File: src/rtl/nes_cpu_pkg.sv
// NES 6502 core shared types, constants and the opcode length table.
// Imported by the fetch unit and its opcode length decoder.
package nes_cpu_pkg;

    localparam int BYTE = 8;
    localparam int MAX_INSTR_SIZE = 3;
    localparam logic [BYTE-1:0] NOP = 8'hEA;

    typedef enum logic [1:0] {
        FETCH_OPCODE,
        FETCH_OPERAND,
        FETCH_INSTR_READY
    } fetch_state_t;

    // Unofficial opcodes fall through to length 1.
    function automatic logic [1:0] instr_length(input logic [BYTE-1:0] opcode);
        logic [1:0] len;
        len = 2'd1;
        case (opcode) inside
            8'b????_1101, 8'b???1_1001,
            8'b0???_1110, 8'h8E, 8'b101?_1110, 8'b11??_1110,
            8'h20, 8'h2C, 8'h4C, 8'h6C, 8'h8C,
            8'hAC, 8'hBC, 8'hCC, 8'hEC:
                len = 2'd3;
            8'b????_0001, 8'b????_0101, 8'b????_0110, 8'b???1_0000,
            8'h09, 8'h29, 8'h49, 8'h69, 8'hA9, 8'hC9, 8'hE9,
            8'hA0, 8'hA2, 8'hC0, 8'hE0,
            8'h24, 8'h84, 8'h94, 8'hA4, 8'hB4, 8'hC4, 8'hE4:
                len = 2'd2;
            default:
                len = 2'd1;
        endcase
        return len;
    endfunction

endpackage

File: src/rtl/nes_opcode_len_dec.sv
// Combinational opcode length decoder for the 6502 fetch unit.
// Maps an opcode byte to its instruction length of 1..3 bytes.
module nes_opcode_len_dec
    import nes_cpu_pkg::*;
(
    input  logic [BYTE-1:0] opcode,
    output logic [1:0]      len
);

    assign len = instr_length(opcode);

endmodule

File: src/rtl/nes_fetch_unit.sv
// Byte-serial 6502 instruction fetch: assembles variable-length
// instructions from a req/gnt/rvalid port and hands them to decode.
module nes_fetch_unit
    import nes_cpu_pkg::BYTE, nes_cpu_pkg::NOP, nes_cpu_pkg::fetch_state_t,
           nes_cpu_pkg::FETCH_OPCODE, nes_cpu_pkg::FETCH_OPERAND,
           nes_cpu_pkg::FETCH_INSTR_READY;
#(
    parameter int                       MEM_ADDR_SIZE  = 16,
    parameter logic [MEM_ADDR_SIZE-1:0] BOOT_ADDR      = '0,
    parameter int                       MAX_INSTR_SIZE = nes_cpu_pkg::MAX_INSTR_SIZE
) (
    input  logic                           clk_i,
    input  logic                           rst_ni,
    output logic                           mem_req_o,
    output logic [MEM_ADDR_SIZE-1:0]       mem_addr_o,
    input  logic                           mem_gnt_i,
    input  logic                           mem_rvalid_i,
    input  logic [BYTE-1:0]                mem_rdata_i,
    input  logic                           redirect_i,
    input  logic [MEM_ADDR_SIZE-1:0]       redirect_pc_i,
    output logic                           instr_valid_o,
    input  logic                           instr_ready_i,
    output logic [MAX_INSTR_SIZE*BYTE-1:0] instr_o,
    output logic [1:0]                     instr_len_o,
    output logic [MEM_ADDR_SIZE-1:0]       instr_pc_o
);

    localparam int IW = MAX_INSTR_SIZE * BYTE;
    localparam logic [IW-1:0] RST_INSTR = IW'(NOP);

    if (MAX_INSTR_SIZE < 3) begin : g_size_chk
        $error("MAX_INSTR_SIZE must be at least 3");
    end

    fetch_state_t             state_q, state_d;
    logic [MEM_ADDR_SIZE-1:0] pc_q, pc_d;
    logic [MEM_ADDR_SIZE-1:0] op_pc_q, op_pc_d;
    logic [MEM_ADDR_SIZE-1:0] ipc_q, ipc_d;
    logic [IW-1:0]            ibuf_q, ibuf_d;
    logic [1:0]               len_q, len_d;
    logic [1:0]               cnt_q, cnt_d;
    logic [1:0]               dec_len;
    logic                     outst_q, outst_d;
    logic                     discard_q, discard_d;
    logic                     active_q;
    logic                     accept;

    nes_opcode_len_dec u_len_dec (
        .opcode (mem_rdata_i),
        .len    (dec_len)
    );

    // active_q keeps the request low until the first cycle after reset release
    assign mem_req_o = active_q && (state_q != FETCH_INSTR_READY)
                     && !outst_q && !discard_q;
    assign accept        = mem_req_o && mem_gnt_i;
    assign mem_addr_o    = pc_q;
    assign instr_valid_o = (state_q == FETCH_INSTR_READY);
    assign instr_o       = ibuf_q;
    assign instr_len_o   = len_q;
    assign instr_pc_o    = ipc_q;

    always_comb begin
        state_d   = state_q;
        pc_d      = pc_q;
        op_pc_d   = op_pc_q;
        ipc_d     = ipc_q;
        ibuf_d    = ibuf_q;
        len_d     = len_q;
        cnt_d     = cnt_q;
        outst_d   = outst_q;
        discard_d = discard_q;

        if (accept) begin
            pc_d    = pc_q + MEM_ADDR_SIZE'(1);
            outst_d = 1'b1;
            if (state_q == FETCH_OPCODE) op_pc_d = pc_q;
        end

        if (mem_rvalid_i && discard_q) begin
            discard_d = 1'b0;
        end else if (mem_rvalid_i && outst_q) begin
            outst_d = 1'b0;
            unique case (state_q)
                FETCH_OPCODE: begin
                    ibuf_d             = '0;
                    ibuf_d[BYTE-1:0]   = mem_rdata_i;
                    ipc_d              = op_pc_q;
                    len_d              = dec_len;
                    cnt_d              = 2'd1;
                    state_d = (dec_len == 2'd1) ? FETCH_INSTR_READY
                                                : FETCH_OPERAND;
                end
                FETCH_OPERAND: begin
                    ibuf_d[BYTE*cnt_q +: BYTE] = mem_rdata_i;
                    cnt_d = cnt_q + 2'd1;
                    if (cnt_d == len_q) state_d = FETCH_INSTR_READY;
                end
                default: ;
            endcase
        end

        if (state_q == FETCH_INSTR_READY && instr_ready_i) begin
            state_d = FETCH_OPCODE;
        end

        // A read granted but not yet returned must have its data dropped
        if (redirect_i) begin
            state_d   = FETCH_OPCODE;
            pc_d      = redirect_pc_i;
            outst_d   = 1'b0;
            discard_d = accept || ((outst_q || discard_q) && !mem_rvalid_i);
        end
    end

    always_ff @(posedge clk_i or negedge rst_ni) begin
        if (!rst_ni) begin
            state_q   <= FETCH_OPCODE;
            pc_q      <= BOOT_ADDR;
            op_pc_q   <= BOOT_ADDR;
            ipc_q     <= BOOT_ADDR;
            ibuf_q    <= RST_INSTR;
            len_q     <= 2'd1;
            cnt_q     <= 2'd0;
            outst_q   <= 1'b0;
            discard_q <= 1'b0;
            active_q  <= 1'b0;
        end else begin
            state_q   <= state_d;
            pc_q      <= pc_d;
            op_pc_q   <= op_pc_d;
            ipc_q     <= ipc_d;
            ibuf_q    <= ibuf_d;
            len_q     <= len_d;
            cnt_q     <= cnt_d;
            outst_q   <= outst_d;
            discard_q <= discard_d;
            active_q  <= 1'b1;
        end
    end

    rvalid_needs_read: assert property (@(posedge clk_i) disable iff (!rst_ni)
        mem_rvalid_i |-> (outst_q || discard_q));

endmodule

File: config.mk
export PLATFORM = asap7
export DESIGN_NAME = nes_fetch_unit
export DESIGN_NICKNAME = d
export VERILOG_FILES = /design/src/rtl/nes_cpu_pkg.sv /design/src/rtl/nes_opcode_len_dec.sv /design/src/rtl/nes_fetch_unit.sv
export SDC_FILE = /design/constraint.sdc
export NUM_CORES = 1
export LEC_CHECK = 0
export BUFFER_PORTS_ARGS = -buffer_cell BUFx4_ASAP7_75t_R
export CORE_ASPECT_RATIO = 2
export CORE_UTILIZATION = 40
export CORNER = BC
export CTS_CLUSTER_DIAMETER = 50
export DETAILED_ROUTE_END_ITERATION = 12
export GPL_TIMING_DRIVEN = 0
export PLACE_DENSITY = 0.62
export SLEW_MARGIN = 40
export SYNTH_ARGS = -nofsm -noshare
export SYNTH_HDL_FRONTEND = slang
export SYNTH_SLANG_ARGS = --single-unit
File: constraint.sdc
# times in ps, capacitances in fF
create_clock -name clk_i -period 388 [get_ports clk_i]
set_input_delay 116.4 -clock clk_i [delete_from_list [all_inputs] [get_ports clk_i]]
set_output_delay 116.4 -clock clk_i [all_outputs]
set_load 1 [all_outputs]
==> results of run 1 <==
[state kept, by name, indices dropped and copies added (netlist names)]
register / cells
state_q: 2
active_q: 1
op_pc_q: 16
instr_pc_o: 16
instr_len_o: 2
instr_o: 24
outst_q: 1
discard_q: 1
cnt_q: 2
mem_addr_o: 16
[layer usage]
| layer | up-vias | wire length [µm] | share of wire (%) | track usage, % |
|---|---|---|---|---|
| M1 | 1579 | - | - | - |
| M2 | 2308 | 377 | 31 | 13.4 |
| M3 | 194 | 714 | 58 | 18.3 |
| M4 | 54 | 80 | 6.5 | 2.74 |
| M5 | 0 | 58 | 4.7 | 3.30 |
| M6 | 0 | 0 | 0 | 0 |
| M7 | - | 0 | 0 | 0 |
[cell families (layout without fill, tap and decap cells)]
| group | count (synthesis) | count (layout) | share of synthesized area, % |
|---|---|---|---|
| other | 1 | 82 | 0.0745 |
| AO/OA/AOI/OAI | 105 | 105 | 19.0 |
| flip-flops | 81 | 81 | 52.3 |
| buffers and inverters | 92 | 196 | 8.02 |
| AND/OR/NAND/NOR | 112 | 112 | 17.6 |
| XOR/XNOR | 11 | 11 | 3.05 |
[power groups by stage]
| stage | clock, µW | combinational (µW) | sequential, µW |
|---|---|---|---|
| final | 208 | 337 | 412 |
| after global routing | 219 | 354 | 417 |
| after CTS | 209 | 341 | 412 |
| after detailed placement | 0 | 340 | 420 |
| after global placement | 0 | 338 | 419 |
| after floorplan | 0 | 203 | 415 |
[through the flow]
stage | setup slack [ps] | cells | cell area, µm² | power [µW]
6_report | 89.0 | 713 | 76.7 | 956
5_1_grt | 82.0 | 713 | 76.7 | 991
3_3_place_gp | 104 | 697 | 74.9 | 758
4_1_cts | 87.2 | 713 | 76.7 | 963
3_5_place_dp | 102 | 697 | 74.9 | 760
2_1_floorplan | 127 | 483 | 62.3 | 618
[final cells by class]
type	instances	area [µm²]	share of cell area (%)
clock inverters	5	0.437	0.570
flip-flops and latches	81	30.7	40.0
inverters	76	3.35	4.37
repair buffers	88	8.98	11.7
clock buffers	11	1.33	1.73
multi-input cells	228	23.3	30.3
well taps	126	3.67	4.79
tie cells	82	3.59	4.68
plain buffers	16	1.36	1.77
[worst paths after layout]
path,start,to,depth (start not counted)
max,outst_q,mem_req_o,4
min,instr_o[11],instr_o[11],2
max reg2reg,mem_addr_o[0],mem_addr_o[15],6
min reg2reg,instr_o[11],instr_o[11],2
max in group asynchronous,rst_ni,instr_len_o[0],1
min in group asynchronous,rst_ni,instr_o[16],1
[cell usage after synthesis]
master | n | area, µm²
DFFASRHQNx1 | 81 | 30.7
INVx1 | 75 | 3.28
NAND2x1 | 40 | 3.50
OA21x2 | 38 | 3.88
AO21x1 | 33 | 2.89
AND2x2 | 21 | 1.84
AO22x1 | 16 | 2.10
BUFx2 | 13 | 0.948
NOR2x1 | 13 | 1.14
OR3x1 | 10 | 0.875
XNOR2x2 | 8 | 1.28
AND3x1 | 7 | 0.612
OAI21x1 | 5 | 0.583
OR4x1 | 5 | 0.510
AND4x1 | 4 | 0.408
AOI21x1 | 3 | 0.350
OA211x2 | 3 | 0.350
OR5x1 | 3 | 0.350
AND5x1 | 2 | 0.233
AOI211x1 | 2 | 0.350
BUFx6f | 2 | 0.292
OAI22x1 | 2 | 0.292
OR2x2 | 2 | 0.175
OR3x4 | 2 | 0.262
XNOR2x1 | 2 | 0.350
AO21x2 | 1 | 0.102
AO221x1 | 1 | 0.146
AO32x1 | 1 | 0.117
BUFx4f | 1 | 0.117
INVx3 | 1 | 0.0729
NAND2x2 | 1 | 0.146
NAND3x1 | 1 | 0.160
OR4x2 | 1 | 0.117
TIEHIx1 | 1 | 0.0437
XOR2x2 | 1 | 0.160
[tightest hold or removal path, cell delays in order (launching register included)]
cell	delay [ps]
DFFASRHQNx1	39
INVx1	7
AO22x1	14
==> impl_metrics.csv, run 1 <==
group,metric,value,unit
sta,worst_clock_skew,3.65,ps
yosys,ys_seq_area_share,52.3,%
sta,finalHoldWorstSlack,46.0,ps
finish,n_fill_cell,826,
yosys,yosysWarnings,1,
power,p_comb_share,35.2,%
floorplan,die_area,202,µm²
clocking,ctsHoldBuffers,0,
global_route,grt_max_degree,82,
power,swShare,30.7,%
power,powerDensity,12500,nW/µm²
yosys,synth.avg_cell_area,0.146,µm²
yosys,synth_area,58.7,µm²
global_route,grt-ovfl-total,0,
sta,min_period,299,ps
power,ir_drop,3370,µV
floorplan,core,145,µm²
clocking,numCtsBuffers,9,
sta,final_max_slew_viol_count,0,
worst_hold_path,min_path_type,"flip-flop to flip-flop",
route,drc,0,
placed_design,place_hpwl,1000,µm
power,cellLeakagePower,0.0374,µW
worst_setup_path,critical_path_class,"flip-flop to output port",
sta,fin_crit_sh,77.1,%
job,maxCapViolCount,0,
finish,final_util,52.8,%
route,drt-wirelength-per-cell,1.73,µm
sta,tightestPinTransition,181,ps
global_route,grt_use_total,7.82,%
sta,finalSetupViolCount,0,
power,seqPwrFrac,43.1,%
clocking,cts.clk_slew.worst_paths,20,ps
floorplan,die_w,10.6,µm
clocking,ctsResizeCount,0,
worst_setup_path,cp-end-kind,"output port",
global_route,grt_pass1_wl,1960,µm
sta,finalHoldViolations,0,
clocking,postCtsSetupBuffers,0,
route,num_vias,4135,
finish,mostFrequentLayoutCells,"BUFx4 (97), TIEHIx1 (82), DFFASRHQNx1 (81)",
worst_setup_path,cp_slowest_cell,"DFFASRHQNx1",
clocking,cts_tree,"done",
route,drt_wl_total,1230,µm
clocking,clock-sinks,81,
finish,final_common_cell,"BUFx4",
worst_setup_path,cpPeakStageDelay,51,ps
clocking,cts_buffer_depth,2,
worst_setup_path,critPathRequiredTime,272,ps
worst_setup_path,crit_fanout,5,
placed_design,gp_congestion,0.587,
floorplan,num_rows,63,
placed_design,io_buffer_count,88,
clocking,clk_latency,49,ps
sta,finalSetupTns,0,ps
route,ant_nets,0,
worst_setup_path,cp_data_arrival_time,183,ps
floorplan,initial_utilization,40.5,%
route,viasPerCell,5.80,
route,first_pass_iters,4,
finish,layout-drive-gt1-share,33.9,%
finish,synthToLayoutAreaGrowth,30.6,%
global_route,grt_pass1_vias,4038,
worst_setup_path,rrSetupSlack,151,ps
route,drt_iter0_drc,78,
status,status,"completed",
power,p_int,663,µW
sta,slew_headroom,43.6,%
floorplan,ios,90,
yosys,syn_inst,402,
worst_setup_path,crit_chain,"AND2x2 -> OA211x2 -> BUFx6f -> BUFx4",
worst_setup_path,worst-path-buf-inv,2,
floorplan,die_h,19.1,µm
sta,fmax,3340,MHz
finish,fin_nets,612,
worst_setup_path,worst_setup_path_start_kind,"flip-flop",
sta,rsz0062_at_grt,"false",
clocking,cts_root_buffer,"BUFx4",
finish,n_antenna_cell,0,
clocking,h-tree-depth,3,
yosys,ys_types,35,
power,clockPowerShare,21.7,%
power,p_sw,294,µW
yosys,ys_ff_latch,81,
worst_setup_path,critPathTopFamily,"flip-flops",
Power figures use the tool's default switching activity.
==> inputs of run 2 (changes only) <==
PLACE_DENSITY = 0.65   (was 0.62)
clock period = 270 ps   (was 388 ps; I/O delays follow)
==> run 2 against run 1 <==
Effect of this change: wire length shrank 0.49%; clock power grew 22%; first-iteration DRC count shrank 38%; via count shrank 2.3%; die area is the same; core utilization grew 0.18 points; register-to-register slack lost 120 ps; sequential share of layout area shrank 0.14 points; highest routed layer unchanged.
==> impl_metrics.csv, run 2 (synthesized netlist as in run 1, its figures left out) <==
group,metric,value,unit
status,status,"completed",
sta,finalSetupTns,0,ps
placed_design,gp_congestion,0.554,
worst_setup_path,startpoint,"outst_q",
sta,rsz0062_at_grt,"false",
sta,fin_crit_sh,96.8,%
clocking,ctsHoldBuffers,0,
route,drt_iter0_drc,48,
worst_setup_path,cp-end-kind,"output port",
finish,mostFrequentLayoutCells,"BUFx4 (97), TIEHIx1 (82), DFFASRHQNx1 (81)",
clocking,cts_tree,"done",
worst_setup_path,cp_data_arrival_time,180,ps
global_route,grt_pass1_wl,1940,µm
route,viasPerCell,5.67,
sta,tightestPinTransition,94.8,ps
sta,min_period,261,ps
floorplan,initial_utilization,40.5,%
floorplan,core,145,µm²
clocking,h-tree-depth,3,
worst_hold_path,min_path_type,"input pin to async pin",
worst_setup_path,critPathRequiredTime,189,ps
sta,setup_ws,8.75,ps
route,ant_nets,0,
placed_design,dp_slack,23.1,ps
finish,layout-drive-gt1-share,33.9,%
clocking,numCtsBuffers,9,
placed_design,place_hpwl,986,µm
floorplan,die_area,202,µm²
floorplan,num_rows,63,
floorplan,ios,90,
sta,final_max_slew_viol_count,0,
route,first_pass_iters,3,
power,powerDensity,17400,nW/µm²
sta,fmax,3830,MHz
route,drt_wl_total,1230,µm
job,maxCapViolCount,0,
worst_setup_path,r2r_start,"mem_addr_o[0]",
clocking,ctsResizeCount,0,
worst_setup_path,worst_setup_path_start_kind,"flip-flop",
clocking,cts.clk_slew.worst_paths,19,ps
clocking,clock-sinks,81,
floorplan,die_h,19.1,µm
finish,fin_nets,614,
global_route,grt_use_total,7.70,%
global_route,grt_pass1_vias,4019,
power,ir_drop,5230,µV
finish,largest_reg_flops,24,
sta,finalHoldViolations,0,
clocking,cts_root_buffer,"BUFx4",
global_route,grt_max_degree,82,
route,drc,0,
finish,synthToLayoutAreaGrowth,31.0,%
sta,worst_clock_skew,3.33,ps
floorplan,die_w,10.6,µm
worst_setup_path,crit_fanout,5,
finish,final_common_cell,"BUFx4",
route,num_vias,4041,
finish,n_antenna_cell,0,
power,cellLeakagePower,0.0377,µW
clocking,cts_buffer_depth,2,
finish,final_util,53.0,%
clocking,postCtsSetupBuffers,0,
power,finalPower,1340,µW
global_route,grt-ovfl-total,0,
sta,finalSetupViolCount,0,
worst_setup_path,critical_path_class,"flip-flop to output port",
placed_design,io_buffer_count,88,
route,drt-wirelength-per-cell,1.72,µm
clocking,clk_latency,47,ps
sta,slew_headroom,70.4,%
run 2: area by class of cell:
class	count	area (µm²)
clock inverter	3	0.219
tap	126	3.67
fill	804	68.2
tie	82	3.59
buffer	16	1.36
timing repair buffer	90	9.62
multi-input combinational	228	23.3
sequential	81	30.7
clock buffer	11	1.17
inverter	76	3.35
run 2: critical path, stage by stage, from the launching register on:
cell and delay (ps):
DFFASRHQNx1 51, AND2x2 20, OA211x2 28, BUFx6f 15, BUFx4 19
run 2: metal layers:
metal / global-route usage, % / wire [µm] / vias up / share of wire, %
M2: 13.0 / 371 / 2205 / 30
M6: 0 / 0 / 0 / 0
M3: 18.6 / 718 / 206 / 59
M5: 3.12 / 51 / 0 / 4.2
M7: 0 / 0 / - / 0
M1: - / - / 1580 / -
M4: 2.25 / 84 / 50 / 6.9
run 2: power by group:
| part | internal (µW) | total, µW | switching, µW |
|---|---|---|---|
| logic | 292 | 490 | 198 |
| registers | 531 | 592 | 60.5 |
| clock network | 107 | 254 | 148 |
| total | 930 | 1340 | 406 |
run 2: worst paths after layout:
path | to | slack, ps | cells after the start
max | mem_req_o | 9 | 4
min | instr_o[17] | 30 | 1
max reg2reg | mem_addr_o[15] | 35 | 6
min reg2reg | instr_o[11] | 47 | 2
max in group asynchronous | instr_len_o[0] | 134 | 3
min in group clk_i | discard_q | 43 | 2
run 2: through the flow:
stage	area (µm²)	hold slack (ps)	instances
after detailed placement	74.9	46.5	697
after floorplan	62.3	47.3	483
after global placement	74.9	46.2	697
after global routing	77.0	25.5	713
after CTS	76.3	40.8	711
final	77.0	29.8	713
